**config.mk**
```make
export PLATFORM = ihp-sg13g2
export DESIGN_NAME = gesture_match_engine
export DESIGN_NICKNAME = d
export VERILOG_FILES = /design/src/rtl/gesture_match_engine.sv
export SDC_FILE = /design/constraint.sdc
export NUM_CORES = 1
export LEC_CHECK = 0
export BUFFER_PORTS_ARGS = -buffer_cell sg13g2_buf_1
export CORE_ASPECT_RATIO = 0.75
export CORE_MARGIN = 18
export CORE_UTILIZATION = 60
export DETAILED_ROUTE_END_ITERATION = 12
export PLACE_DENSITY = 0.8
export SYNTH_ARGS = -nofsm -noshare
export SYNTH_HDL_FRONTEND = slang
export SYNTH_SLANG_ARGS = --single-unit
```
**constraint.sdc**
```tcl
create_clock -name i_clk -period 16.2 [get_ports i_clk]
set_clock_uncertainty 0.2 [all_clocks]
set_input_delay 3.24 -clock i_clk [delete_from_list [all_inputs] [get_ports i_clk]]
set_output_delay 3.24 -clock i_clk [all_outputs]
set_load 0.1 [all_outputs]
```
**src/rtl/gesture_match_engine.sv**
```systemverilog
// Nearest-template search: loads the test vector from SRAM, scores every enabled class
// by squared-Euclidean distance and reports the closest class with a threshold reject.
//
// state  | meaning
// IDLE   | waiting for i_start
// LOAD   | reading test vector points into the local register file
// SCAN   | streaming one class template through the distance accumulator
// CMP    | compare accumulator with best, pick next enabled class
// DONE   | o_valid strobe, result registers updated
module gesture_match_engine #(
    parameter  int NPTS        = 16,
    parameter  int COORD_W     = 8,
    parameter  int NCLASS      = 26,
    parameter  int ADDR_W      = 20,
    parameter  int CLASS_SHIFT = 10,
    parameter  int TEST_BASE   = 26 * 1024,
    localparam int DIST_W      = 2 * COORD_W + 2 + $clog2(NPTS)
) (
    input  logic                 i_clk,
    input  logic                 i_rst,
    input  logic                 i_start,
    input  logic                 i_abort,
    input  logic [NCLASS-1:0]    i_class_en,
    input  logic [DIST_W-1:0]    i_threshold,
    output logic                 o_mem_req,
    output logic [ADDR_W-1:0]    o_mem_addr,
    input  logic                 i_mem_wait,
    input  logic [2*COORD_W-1:0] i_mem_rdata,
    output logic                 o_busy,
    output logic                 o_valid,
    output logic [4:0]           o_class,
    output logic [DIST_W-1:0]    o_dist,
    output logic                 o_reject
);
    localparam int PW = $clog2(NPTS);

    typedef enum logic [2:0] {S_IDLE, S_LOAD, S_SCAN, S_CMP, S_DONE} state_t;

    state_t               state;
    logic [PW-1:0]        pt;
    logic [4:0]           cls;
    logic [4:0]           best_cls;
    logic [NCLASS-1:0]    mask_q;
    logic [DIST_W-1:0]    thr_q;
    logic [DIST_W-1:0]    acc;
    logic [DIST_W-1:0]    best;
    logic [COORD_W-1:0]   test_x [NPTS];
    logic [COORD_W-1:0]   test_y [NPTS];

    logic                     rd_done;
    logic                     last_pt;
    logic [COORD_W-1:0]       lib_x;
    logic [COORD_W-1:0]       lib_y;
    logic signed [COORD_W:0]  dx;
    logic signed [COORD_W:0]  dy;
    logic signed [2*COORD_W+1:0] sq_x;
    logic signed [2*COORD_W+1:0] sq_y;
    logic [DIST_W-1:0]        term;
    logic                     nxt_found;
    logic [4:0]               nxt_cls;
    logic                     upd;
    logic [DIST_W-1:0]        cmp_best;
    logic [4:0]               cmp_cls;

    function automatic logic [ADDR_W-1:0] cls_base(input logic [4:0] c);
        return ADDR_W'(c) << CLASS_SHIFT;
    endfunction

    assign rd_done = o_mem_req && !i_mem_wait;
    assign last_pt = (pt == PW'(NPTS - 1));
    assign lib_x   = i_mem_rdata[2*COORD_W-1:COORD_W];
    assign lib_y   = i_mem_rdata[COORD_W-1:0];
    assign o_busy  = (state != S_IDLE);

    always_comb begin
        dx   = $signed({1'b0, lib_x}) - $signed({1'b0, test_x[pt]});
        dy   = $signed({1'b0, lib_y}) - $signed({1'b0, test_y[pt]});
        sq_x = dx * dx;
        sq_y = dy * dy;
        term = DIST_W'($unsigned(sq_x)) + DIST_W'($unsigned(sq_y));
    end

    // Lowest enabled class above the current one (any enabled class when leaving LOAD).
    always_comb begin
        nxt_found = 1'b0;
        nxt_cls   = '0;
        for (int i = NCLASS - 1; i >= 0; i--) begin
            if (mask_q[i] && (state != S_CMP || i > int'(cls))) begin
                nxt_found = 1'b1;
                nxt_cls   = 5'(i);
            end
        end
    end

    // Strict compare keeps the lower class index on ties since classes are visited ascending.
    always_comb begin
        upd      = (acc < best);
        cmp_best = upd ? acc : best;
        cmp_cls  = upd ? cls : best_cls;
    end

    always_ff @(posedge i_clk) begin
        if (state == S_LOAD && rd_done) begin
            test_x[pt] <= lib_x;
            test_y[pt] <= lib_y;
        end
    end

    always_ff @(posedge i_clk or posedge i_rst) begin
        if (i_rst) begin
            state      <= S_IDLE;
            pt         <= '0;
            cls        <= '0;
            best_cls   <= '0;
            mask_q     <= '0;
            thr_q      <= '0;
            acc        <= '0;
            best       <= '0;
            o_mem_req  <= 1'b0;
            o_mem_addr <= '0;
            o_valid    <= 1'b0;
            o_class    <= '0;
            o_dist     <= '0;
            o_reject   <= 1'b0;
        end else begin
            o_valid <= 1'b0;
            if (i_abort && state != S_IDLE && state != S_DONE) begin
                state     <= S_IDLE;
                o_mem_req <= 1'b0;
            end else begin
                case (state)
                    S_IDLE: begin
                        if (i_start && !i_abort) begin
                            mask_q     <= i_class_en;
                            thr_q      <= i_threshold;
                            best       <= '1;
                            best_cls   <= '0;
                            pt         <= '0;
                            o_mem_req  <= 1'b1;
                            o_mem_addr <= ADDR_W'(TEST_BASE);
                            state      <= S_LOAD;
                        end
                    end
                    S_LOAD: begin
                        if (rd_done) begin
                            if (!last_pt) begin
                                pt         <= pt + PW'(1);
                                o_mem_addr <= o_mem_addr + ADDR_W'(1);
                            end else if (nxt_found) begin
                                pt         <= '0;
                                cls        <= nxt_cls;
                                acc        <= '0;
                                o_mem_addr <= cls_base(nxt_cls);
                                state      <= S_SCAN;
                            end else begin
                                o_mem_req <= 1'b0;
                                o_valid   <= 1'b1;
                                o_class   <= best_cls;
                                o_dist    <= best;
                                o_reject  <= 1'b1;
                                state     <= S_DONE;
                            end
                        end
                    end
                    S_SCAN: begin
                        if (rd_done) begin
                            acc <= acc + term;
                            if (last_pt) begin
                                o_mem_req <= 1'b0;
                                state     <= S_CMP;
                            end else begin
                                pt         <= pt + PW'(1);
                                o_mem_addr <= o_mem_addr + ADDR_W'(1);
                            end
                        end
                    end
                    S_CMP: begin
                        best     <= cmp_best;
                        best_cls <= cmp_cls;
                        if (nxt_found) begin
                            pt         <= '0;
                            cls        <= nxt_cls;
                            acc        <= '0;
                            o_mem_req  <= 1'b1;
                            o_mem_addr <= cls_base(nxt_cls);
                            state      <= S_SCAN;
                        end else begin
                            o_valid  <= 1'b1;
                            o_class  <= cmp_cls;
                            o_dist   <= cmp_best;
                            o_reject <= (cmp_best > thr_q);
                            state    <= S_DONE;
                        end
                    end
                    S_DONE: begin
                        state <= S_IDLE;
                    end
                    default: begin
                        state     <= S_IDLE;
                        o_mem_req <= 1'b0;
                    end
                endcase
            end
        end
    end
endmodule

```
==> Yosys cells after proc, flatten, opt, wreduce, memory -nomap -nowiden <==
Memory sizes are Yosys's and may differ from the RTL's.
Cells that the tools add are included.
{ "word_totals": {"regBits": 159, "ramBits": 256, "in_bits": 69, "n_memories": 2} }
{ "mem_list": {"columns": ["memory", "words", "width", "read_ports", "rd_clocked_by_memory_dff", "write_ports", "line_no", "text"], "rows": [
  ["test_x", 16, 8, 1, 0, 1, "47", "logic [COORD_W-1:0] test_x [NPTS];"],
  ["test_y", 16, 8, 1, 0, 1, "48", "logic [COORD_W-1:0] test_y [NPTS];"]
]} }
{ "classes": {"addsub": 6, "n_mul": 2, "magnitude_cmp": 27, "eq_ne": 22, "mux": 120, "n_bitwise": 1, "n_reduce_logical": 72} }
{ "op_table": {"columns": ["operator", "count"], "rows": [
  ["$mux W22", 10],
  ["$mux W5", 35],
  ["$mux W20", 6],
  ["$pmux W22 S2", 2],
  ["$pmux W20 S4", 1],
  ["$pmux W22 S3", 1],
  ["$gt A5 B5 Y1 const A", 10],
  ["$mux W1", 44],
  ["$gt A4 B5 Y1 const A", 8],
  ["$mul A9 B9 Y18", 2],
  ["$logic_and A1 B1 Y1", 31],
  ["$pmux W5 S2", 3],
  ["$logic_or A1 B1 Y1", 25],
  ["$mux W4", 6],
  ["$add A22 B19 Y22", 1],
  ["$gt A22 B22 Y1", 1],
  ["$lt A22 B22 Y1", 1],
  ["$mux W3", 7],
  ["$add A20 B1 Y20 const B", 1],
  ["$gt A3 B5 Y1 const A", 4],
  ["$add A18 B18 Y19", 1],
  ["$sub A8 B8 Y9", 2],
  ["$ne A2 B2 Y1 const B", 8],
  ["$pmux W4 S4", 1],
  ["other kinds (23)", 39]
]} }

==> Logic depth before layout (Yosys ltp) <==
Gate-level depths: netlist of the first run.
{ "depth": {"depth_word": 34, "ltp_mapped": 47, "depth_no_buf": 29} }

==> Worst setup path after synthesis of the first run <==
OpenSTA, ideal clock, no wires.
{ "synth_path": {"path_kind": "input -> register", "from": "input i_mem_rdata[0]", "to": "register acc[21]", "setup_ns": 0.127, "arrival_time_ns": 7.586, "required_time_ns": 15.873, "path_slack_ns": 8.288, "cell_stages": 40, "cell_sequence": "buf_1 -> nor2b_1 -> a22oi_1 -> a221oi_1 -> buf_4 -> a21o_2 -> buf_8 -> nand3_1 -> buf_4 -> a221oi_1 -> buf_4 -> xnor2_1 -> xnor2_1 -> buf_2 -> and3_1 -> buf_4 -> o21ai_1 -> buf_1 -> [4 not listed] -> a21o_1 -> a221oi_1 -> buf_4 -> o21ai_1 -> o21ai_1 -> nand2_1 -> xnor2_1 -> xnor2_1 -> a21o_1 -> a22oi_1 -> or3_1 -> buf_4 -> o21ai_1 -> nand2_2 -> a21oi_2 -> buf_8 -> or4_1 -> nand3_1"} }
{ "synth_between": {"elab_chain_cells": 6} }
{ "synth_rtl": {"columns": ["item", "line_no", "text"], "rows": [
  ["from (decl)", "28", "input logic [2*COORD_W-1:0] i_mem_rdata,"],
  ["$sub A8 B8 Y9", "77", "dy = $signed({1'b0, lib_y}) - $signed({1'b0, test_y[pt]});"],
  ["$mul A9 B9 Y18", "79", "sq_y = dy * dy;"],
  ["$add A18 B18 Y19", "80", "term = DIST_W'($unsigned(sq_x)) + DIST_W'($unsigned(sq_y));"],
  ["$add A22 B19 Y22", "167", "acc <= acc + term;"],
  ["$mux W22", "166", "if (rd_done) begin"],
  ["$pmux W22 S3", "131", "case (state)"],
  ["to (signal assigned)", "167", null],
  ["to (decl)", "45", "logic [DIST_W-1:0] acc;"]
]} }
No other way between the ends. The select of a mux whose other input is x is not followed.
A chain may end at the register's enable or synchronous reset.

==> Worst setup path after layout of the first run <==
{ "layout_path": {"from": "input i_mem_rdata[0]", "to": "register acc[20]"} }
The elaborated chain is that of the path after synthesis.

==> results of run 1 <==
## layout make-up
cell class                      count  area, um^2  area share, %
Multi-Input combinational cell   2909       31330          51.93
Clock inverter                      1       5.443       0.009022
Clock buffer                       65        2948          4.887
Tie cell                          256        1858          3.079
Timing Repair Buffer              435        3157          5.233
Inverter                          128       702.2          1.164
Sequential cell                   415       20330          33.70
## synthesized netlist by cell type
cell	count
and3_2	1
nand3b_1	11
buf_8	32
mux2_1	178
o21ai_1	549
buf_2	88
a22oi_1	87
nor3_1	74
a21o_2	1
or4_1	22
nor3_2	6
and3_1	21
mux4_1	67
buf_4	56
a221oi_1	70
a21oi_1	238
nor4_1	42
buf_16	12
and2_1	76
nor2_1	243
nand2_1	540
nand4_1	46
dfrbpq_1	415
xnor2_1	180
nand2b_2	1
and2_2	1
nand2_2	7
and4_1	19
nor2b_1	37
inv_1	125
nor4_2	7
a21o_1	72
buf_1	336
inv_2	3
nand3_1	111
nor2_2	7
tiehi	1
nand2b_1	83
xor2_1	37
or3_1	26
or2_1	39
a21oi_2	10
## cells by family (layout without fill, tap and decap cells)
kind of cell           after synthesis  in the layout  synth area share, %
AO/OA/AOI/OAI                     1027           1027                17.63
other                                1            256              0.01257
multiplexers                       245            245                10.02
XOR/XNOR                           217            217                5.457
flip-flops                         415            415                35.22
AND/OR/NAND/NOR                   1420           1420                21.18
buffers and inverters              652            629                10.48
## routing by layer
| layer | wire length (um) | up-vias |
|---|---|---|
| Metal3 | 54720 | 974 |
| Metal1 | - | 14220 |
| Metal2 | 55950 | 13010 |
| Metal4 | 5146 | 27 |
| Metal5 | 200 | - |
## final timing paths
| path | start | depth (start not counted) | to | slack [ns] |
|---|---|---|---|---|
| min in group asynchronous | i_rst | 2 | mask_q[3] | 3.03 |
| max reg2reg | pt[1] | 33 | acc[20] | 8.39 |
| min | o_dist[11] | 2 | o_dist[11] | 0.08 |
| max in group asynchronous | i_rst | 7 | acc[1] | 11.47 |
| max | i_mem_rdata[0] | 31 | acc[20] | 6.90 |
| min reg2reg | o_dist[11] | 2 | o_dist[11] | 0.08 |
## sequential cells by signal (all words and copies together) (netlist names)
| signal | count |
|---|---|
| test_x | 128 |
| o_valid | 1 |
| thr_q | 22 |
| o_dist | 22 |
| test_y | 128 |
| mask_q | 26 |
| o_class | 5 |
| acc | 22 |
| pt | 4 |
| o_mem_req | 1 |
| o_mem_addr | 20 |
| best_cls | 5 |
| cls | 5 |
| best | 22 |
| state | 3 |
| o_reject | 1 |
## metrics by stage
step / util [%] / hold slack [ns] / area (um^2)
2_1_floorplan: - / 0.06218 / 59570
3_3_place_gp: 60.64 / 0.07138 / 57380
3_5_place_dp: 60.64 / 0.07459 / 57380
4_1_cts: 63.76 / 0.08137 / 60330
5_1_grt: 63.76 / 0.08934 / 60330
6_report: 63.76 / 0.07761 / 60330
## worst max-delay path, delay by kind of cell
| family | cells | cell delay (ns) |
|---|---|---|
| AOI/OAI and AO/OA | 16 | 3.16 |
| buffers and inverters | 3 | 0.44 |
| and+or+nand+nor | 12 | 2.41 |
==> metrics.txt, run 1 <==
status finished, final reports clean; post-synth cell types 42; synthesized flop and latch total 415; Clock Tree Root buf_16; Metal2 usage 28.14%; Max Slew Vio Count 0; Most Frequent Cell on Critical Path a221oi_1; crit path kind primary input to flop; vias 28220; commonest non-fill, non-tap cells in the layout o21ai_1 (549), nand2_1 (540), buf_1 (435); max_cap viols 0; Worst EP arrival 9.26 ns; Metal4 Usage GRT 0.3206%; pre-CTS setup slack 6.800 ns; area of the die 120100 um^2; largest net degree at the start of global routing 9; Max FO, Critical Path 8; global-route wire length before repair 182600 um; final hold vios 0; WL final 116000 um; Die Ht 304.6 um; final net count 4275; Syn Std Cell Area 57720 um^2; Yosys top cell area share 35.22%; Worst-path clk slew 0.03 ns; Seq/Total Area, Yosys 35.22%; Synth-to-Final Area Change 4.526%; Metal3 Usage GRT 21.23%; Filler Cells Inserted 4810; PostCTS Resize Cnt 0; Avg Inst Size Synth 14.51 um^2; Mapped Cells 3977; Slew @ Worst Pin 0.7560 ns; max-fanout violation count 0; gr busiest metal Metal2; Final period util 57.39%; CP max-delay cell a221oi_1; Final Non-Filler Cells 4209; commonest non-fill, non-tap cell in the layout o21ai_1; Final min period 9.297 ns; top area cells in the synthesized netlist dfrbpq_1 (35%), o21ai_1 (8.6%), nand2_1 (6.8%), mux2_1 (5.6%), xnor2_1 (4.5%); share of layout cells above drive strength 1 2.590%; final setup violating endpoints 0; initial antenna violation count 0; relative slew slack 69.85%; Max Freq 0.1076 GHz; Clk Latency, worst-skew pair 0.29 ns; post-CTS setup buffers 0; Site Rows 70; DP Wirelength 91390 um; first drt pass iteration count 5; Hold-fix buffers, CTS 0; ant diodes 0; largest area contributor in the netlist dfrbpq_1; Via density 6.706; Die X 394.2 um; Tot GR Track Use 12.27%; GRT Residual Overflow 0; Placer Congestion 0.5151; Startpoint Class primary input; Placed Cells incl. Taps 4143; Critical Path RT 16.16 ns; final setup margin 6.903 ns; Port Buffer Count 119; number of H-tree levels 3; Starting Density 61.00%; Setup TNS Final 0 ns; CTS tree built; YS warnings 1; CORE AREA 94620 um^2; CP endpoint kind flop; number of well taps 0; vias in the first global route 27850; Max stage delay on crit path 0.40 ns; Antenna Nets Post-Route 0; Routed wire per std cell 27.56 um; number of remaining DRC errors 0; clk sink count 415; # IOs 120; CTS max path bufs 3; Starting DRT DRC Count 1936; unrepaired setup endpoints after global routing no; HP Class flop to flop; CTS Buf Count 61
Power of run 1 is not shown: default switching activity piles up to over one toggle a cycle in this logic, so the estimate is an artifact.
==> inputs of run 2 (changes only) <==
==> constraint.sdc (replaced) <==
create_clock -name i_clk -period 8.8 [get_ports i_clk]
set_clock_uncertainty 0.2 [all_clocks]
set_input_delay 1.76 -clock i_clk [delete_from_list [all_inputs] [get_ports i_clk]]
set_output_delay 1.76 -clock i_clk [all_outputs]
set_load 0.1 [all_outputs]
==> metrics.txt, run 2 (synthesis gave the netlist of run 1 again) <==
Placer Congestion 0.5107; CTS Buf Count 61; share of layout cells above drive strength 1 2.636%; FF+latch area 20330 um^2; status finished, final reports clean; WHS Path Cells 2; largest net degree at the start of global routing 9; Routed wire per std cell 27.69 um; CORE AREA 94620 um^2; Site Rows 70; Starting Density 61.00%; Hold EP o_dist[11]; # IOs 120; Hold Slack 0.07562 ns; PostCTS Resize Cnt 0; clk sink count 415; first drt pass iteration count 5; hold path start o_dist[11]; Max Freq 0.1258 GHz; Most Frequent Cell on Critical Path a221oi_1; r2r endpoint acc[20]; Max Used Layer Metal5; RR Startpoint pt[2]; vias 28430; relative slew slack 76.55%; Max Slew Vio Count 0; initial antenna violation count 0; routed wl Metal3 54580 um; number of well taps 0; Tot GR Track Use 12.29%; CP endpoint kind flop; Max stage delay on crit path 0.50 ns; Multi-input gate area 31330 um^2; Worst EP arrival 7.92 ns; vias in the first global route 27840; top flop regs test_x (128), test_y (128), mask_q (26); Max FO, Critical Path 8; area of the die 120100 um^2; Synth-to-Final Area Change 4.558%; Port Buffer Count 119; Die Ht 304.6 um; Hold-fix buffers, CTS 0; commonest non-fill, non-tap cells in the layout o21ai_1 (549), nand2_1 (540), buf_1 (435); post-CTS setup buffers 0; number of remaining DRC errors 0; Clk Latency, worst-skew pair 0.29 ns; CTS max path bufs 3; final hold vios 0; CTS tree built; final setup violating endpoints 0; Startpoint Class primary input; Metal2 wire length 57290 um; WL final 116600 um; Critical Path RT 8.77 ns; CP max-delay cell a221oi_1; commonest non-fill, non-tap cell in the layout o21ai_1; Final min period 7.949 ns; Starting DRT DRC Count 1943; Via density 6.752; max-fanout violation count 0; unrepaired setup endpoints after global routing no; Worst R2R Setup Slack 1.11 ns; global-route wire length before repair 183200 um; Setup TNS Final 0 ns; ant diodes 0; DP Wirelength 90540 um; number of H-tree levels 3; final net count 4277; placed cell areas 57400 um^2; Final period util 90.33%; Clock Tree Root buf_16; Antenna Nets Post-Route 0; Worst-path clk slew 0.03 ns; Final Cell Area 60350 um^2; crit path kind primary input to flop; worst reg-to-reg path cell count 32; Die X 394.2 um; Metal4 wire length 4440 um; Filler Cells Inserted 4849; HP Class flop to flop; max_cap viols 0; GRT Residual Overflow 0; Slew @ Worst Pin 0.5881 ns
[run 2: critical path, delay by kind of cell]
family	cells	cell delay [ns]
AOI/OAI and AO/OA	17	3.64
and+or+nand+nor	9	1.63
xor gates and xnor gates	2	0.55
buffers and inverters	2	0.34
[run 2: worst max-delay path by stage]
stage	start	end	cells past startpoint
3_3_place_gp	i_mem_rdata[0]	acc[19]	31
3_5_place_dp	i_mem_rdata[0]	acc[19]	31
6_report	i_mem_rdata[0]	acc[20]	30
5_1_grt	i_mem_rdata[0]	acc[21]	31
4_1_cts	i_mem_rdata[0]	acc[21]	31
2_1_floorplan	i_mem_rdata[0]	acc[21]	40
[run 2: metal layers]
metal / global-route usage, % / vias up
Metal2: 28.62 / 13250
Metal5: 0.05681 / -
Metal4: 0.06621 / 26
Metal1: - / 14220
Metal3: 21.08 / 934
[run 2: stage by stage]
| step | setup slack [ns] | utilization, % | instances |
|---|---|---|---|
| after floorplan | 2.368 | - | 4232 |
| after global placement | 1.143 | 60.66 | 4145 |
| after detailed placement | 0.8176 | 60.66 | 4145 |
| after CTS | 1.078 | 63.78 | 4211 |
| after global routing | 0.4395 | 63.78 | 4211 |
| final | 0.8509 | 63.78 | 4211 |
[run 2: cell type report]
class,instances,share of cell area (%)
timing repair buffer,437,5.261
sequential,415,33.69
clock inverter,1,0.009019
multi-input combinational,2909,51.92
clock buffer,65,4.885
tie,256,3.078
inverter,128,1.163
Power of run 2 is left out for the same reason.
==> inputs of run 3 (changes only) <==
--- a/config.mk
+++ b/config.mk
@@ -10,7 +10,7 @@
 export CORE_MARGIN = 18
 export CORE_UTILIZATION = 60
 export DETAILED_ROUTE_END_ITERATION = 12
-export PLACE_DENSITY = 0.8
+export PLACE_DENSITY = 0.83
 export SYNTH_ARGS = -nofsm -noshare
 export SYNTH_HDL_FRONTEND = slang
 export SYNTH_SLANG_ARGS = --single-unit
==> metrics.txt, run 3 (synthesis gave the netlist of run 1 again) <==
status finished, final reports clean; vias 28520; commonest non-fill, non-tap cell in the layout o21ai_1; GRT Residual Overflow 0; largest net degree at the start of global routing 9; Metal2 wire length 57410 um; Die X 394.2 um; Worst EP arrival 7.80 ns; Die Ht 304.6 um; Hold Slack 0.07787 ns; Final min period 7.828 ns; CORE AREA 94620 um^2; Most Frequent Cell on Critical Path a221oi_1; Max Used Layer Metal5; Clock Tree Root buf_16; Tot GR Track Use 12.45%; Final Cell Area 60360 um^2; Filler Cells Inserted 4726; first drt pass iteration count 5; Starting DRT DRC Count 2000; Port Buffer Count 119; CTS max path bufs 3; placed cell areas 57400 um^2; clk sink count 415; Synth-to-Final Area Change 4.567%; Max stage delay on crit path 0.51 ns; RR Startpoint pt[2]; Routed wire per std cell 27.92 um; Slew @ Worst Pin 0.5750 ns; area of the die 120100 um^2; Hold EP o_dist[13]; number of remaining DRC errors 0; Hold-fix buffers, CTS 0; post-CTS setup buffers 0; Placer Congestion 0.5155; final net count 4278; vias in the first global route 28090; top flop regs test_x (128), test_y (128), mask_q (26); worst reg-to-reg path cell count 34; Via density 6.772; Antenna Nets Post-Route 0; Final period util 88.96%; ant diodes 0; number of well taps 0; Max FO, Critical Path 8; Starting Density 61.00%; final setup violating endpoints 0; number of H-tree levels 3; PostCTS Resize Cnt 0; Setup TNS Final 0 ns; CTS Buf Count 61; CP endpoint kind flop; Max Freq 0.1277 GHz; r2r endpoint acc[18]; Max Slew Vio Count 0; # IOs 120; commonest non-fill, non-tap cells in the layout o21ai_1 (549), nand2_1 (540), buf_1 (437); global-route wire length before repair 185100 um; crit path kind primary input to flop; Metal4 wire length 5447 um; WL final 117600 um; Worst R2R Setup Slack 1.19 ns; WHS Path Cells 2; initial antenna violation count 0; Clk Latency, worst-skew pair 0.29 ns; share of layout cells above drive strength 1 2.612%; Worst-path clk slew 0.03 ns; routed wl Metal3 54450 um; final hold vios 0; HP Class flop to flop; Critical Path RT 8.77 ns; Site Rows 70; relative slew slack 77.07%; unrepaired setup endpoints after global routing no; DP Wirelength 90930 um; CP max-delay cell a221oi_1; Startpoint Class primary input; CTS tree built; max-fanout violation count 0; max_cap viols 0; hold path start o_dist[13]
[run 3: cell count changes in the layout (fill, tap and decap cells not counted)]
cell,previous run,this run
buf_1,435,437
buf_2,2,1
[run 3: per-layer routing]
metal / global-route usage [%] / up-vias
Metal4: 0.2997 / 32
Metal3: 21.21 / 1024
Metal5: 0.03692 / -
Metal1: - / 14220
Metal2: 28.92 / 13240
[run 3: worst max-delay path by stage]
| stage | from | to | slack, ns |
|---|---|---|---|
| floorplan | i_mem_rdata[0] | acc[21] | 2.37 |
| global placement | i_mem_rdata[0] | acc[20] | 1.21 |
| detailed placement | i_mem_rdata[0] | acc[18] | 0.89 |
| CTS | i_mem_rdata[0] | acc[20] | 1.20 |
| global route | i_mem_rdata[0] | acc[20] | 0.49 |
| finish | i_mem_rdata[0] | acc[18] | 0.97 |
[run 3: stage by stage]
stage / setup WS (ns) / utilization (%) / cells
floorplan: 2.368 / - / 4232
global placement: 1.213 / 60.67 / 4146
CTS: 1.196 / 63.79 / 4212
finish: 0.9717 / 63.79 / 4212
detailed placement: 0.8923 / 60.67 / 4146
global route: 0.4888 / 63.79 / 4212
[run 3: final cells by class]
type	instances	area, um^2	share of cell area, %
clock inverter	1	5.443	0.009018
sequential	415	20330	33.68
timing repair buffer	438	3181	5.270
clock buffer	65	2948	4.885
tie	256	1858	3.078
multi-input combinational	2909	31330	51.91
inverter	128	702.2	1.163
[run 3: critical path, delay by kind of cell]
| family | cells | cell delay [ns] |
|---|---|---|
| AOI/OAI and AO/OA | 14 | 3.11 |
| and+or+nand+nor | 9 | 1.52 |
| xor gates and xnor gates | 4 | 1.03 |
| buffers and inverters | 2 | 0.35 |
Power of run 3 is left out for the same reason.
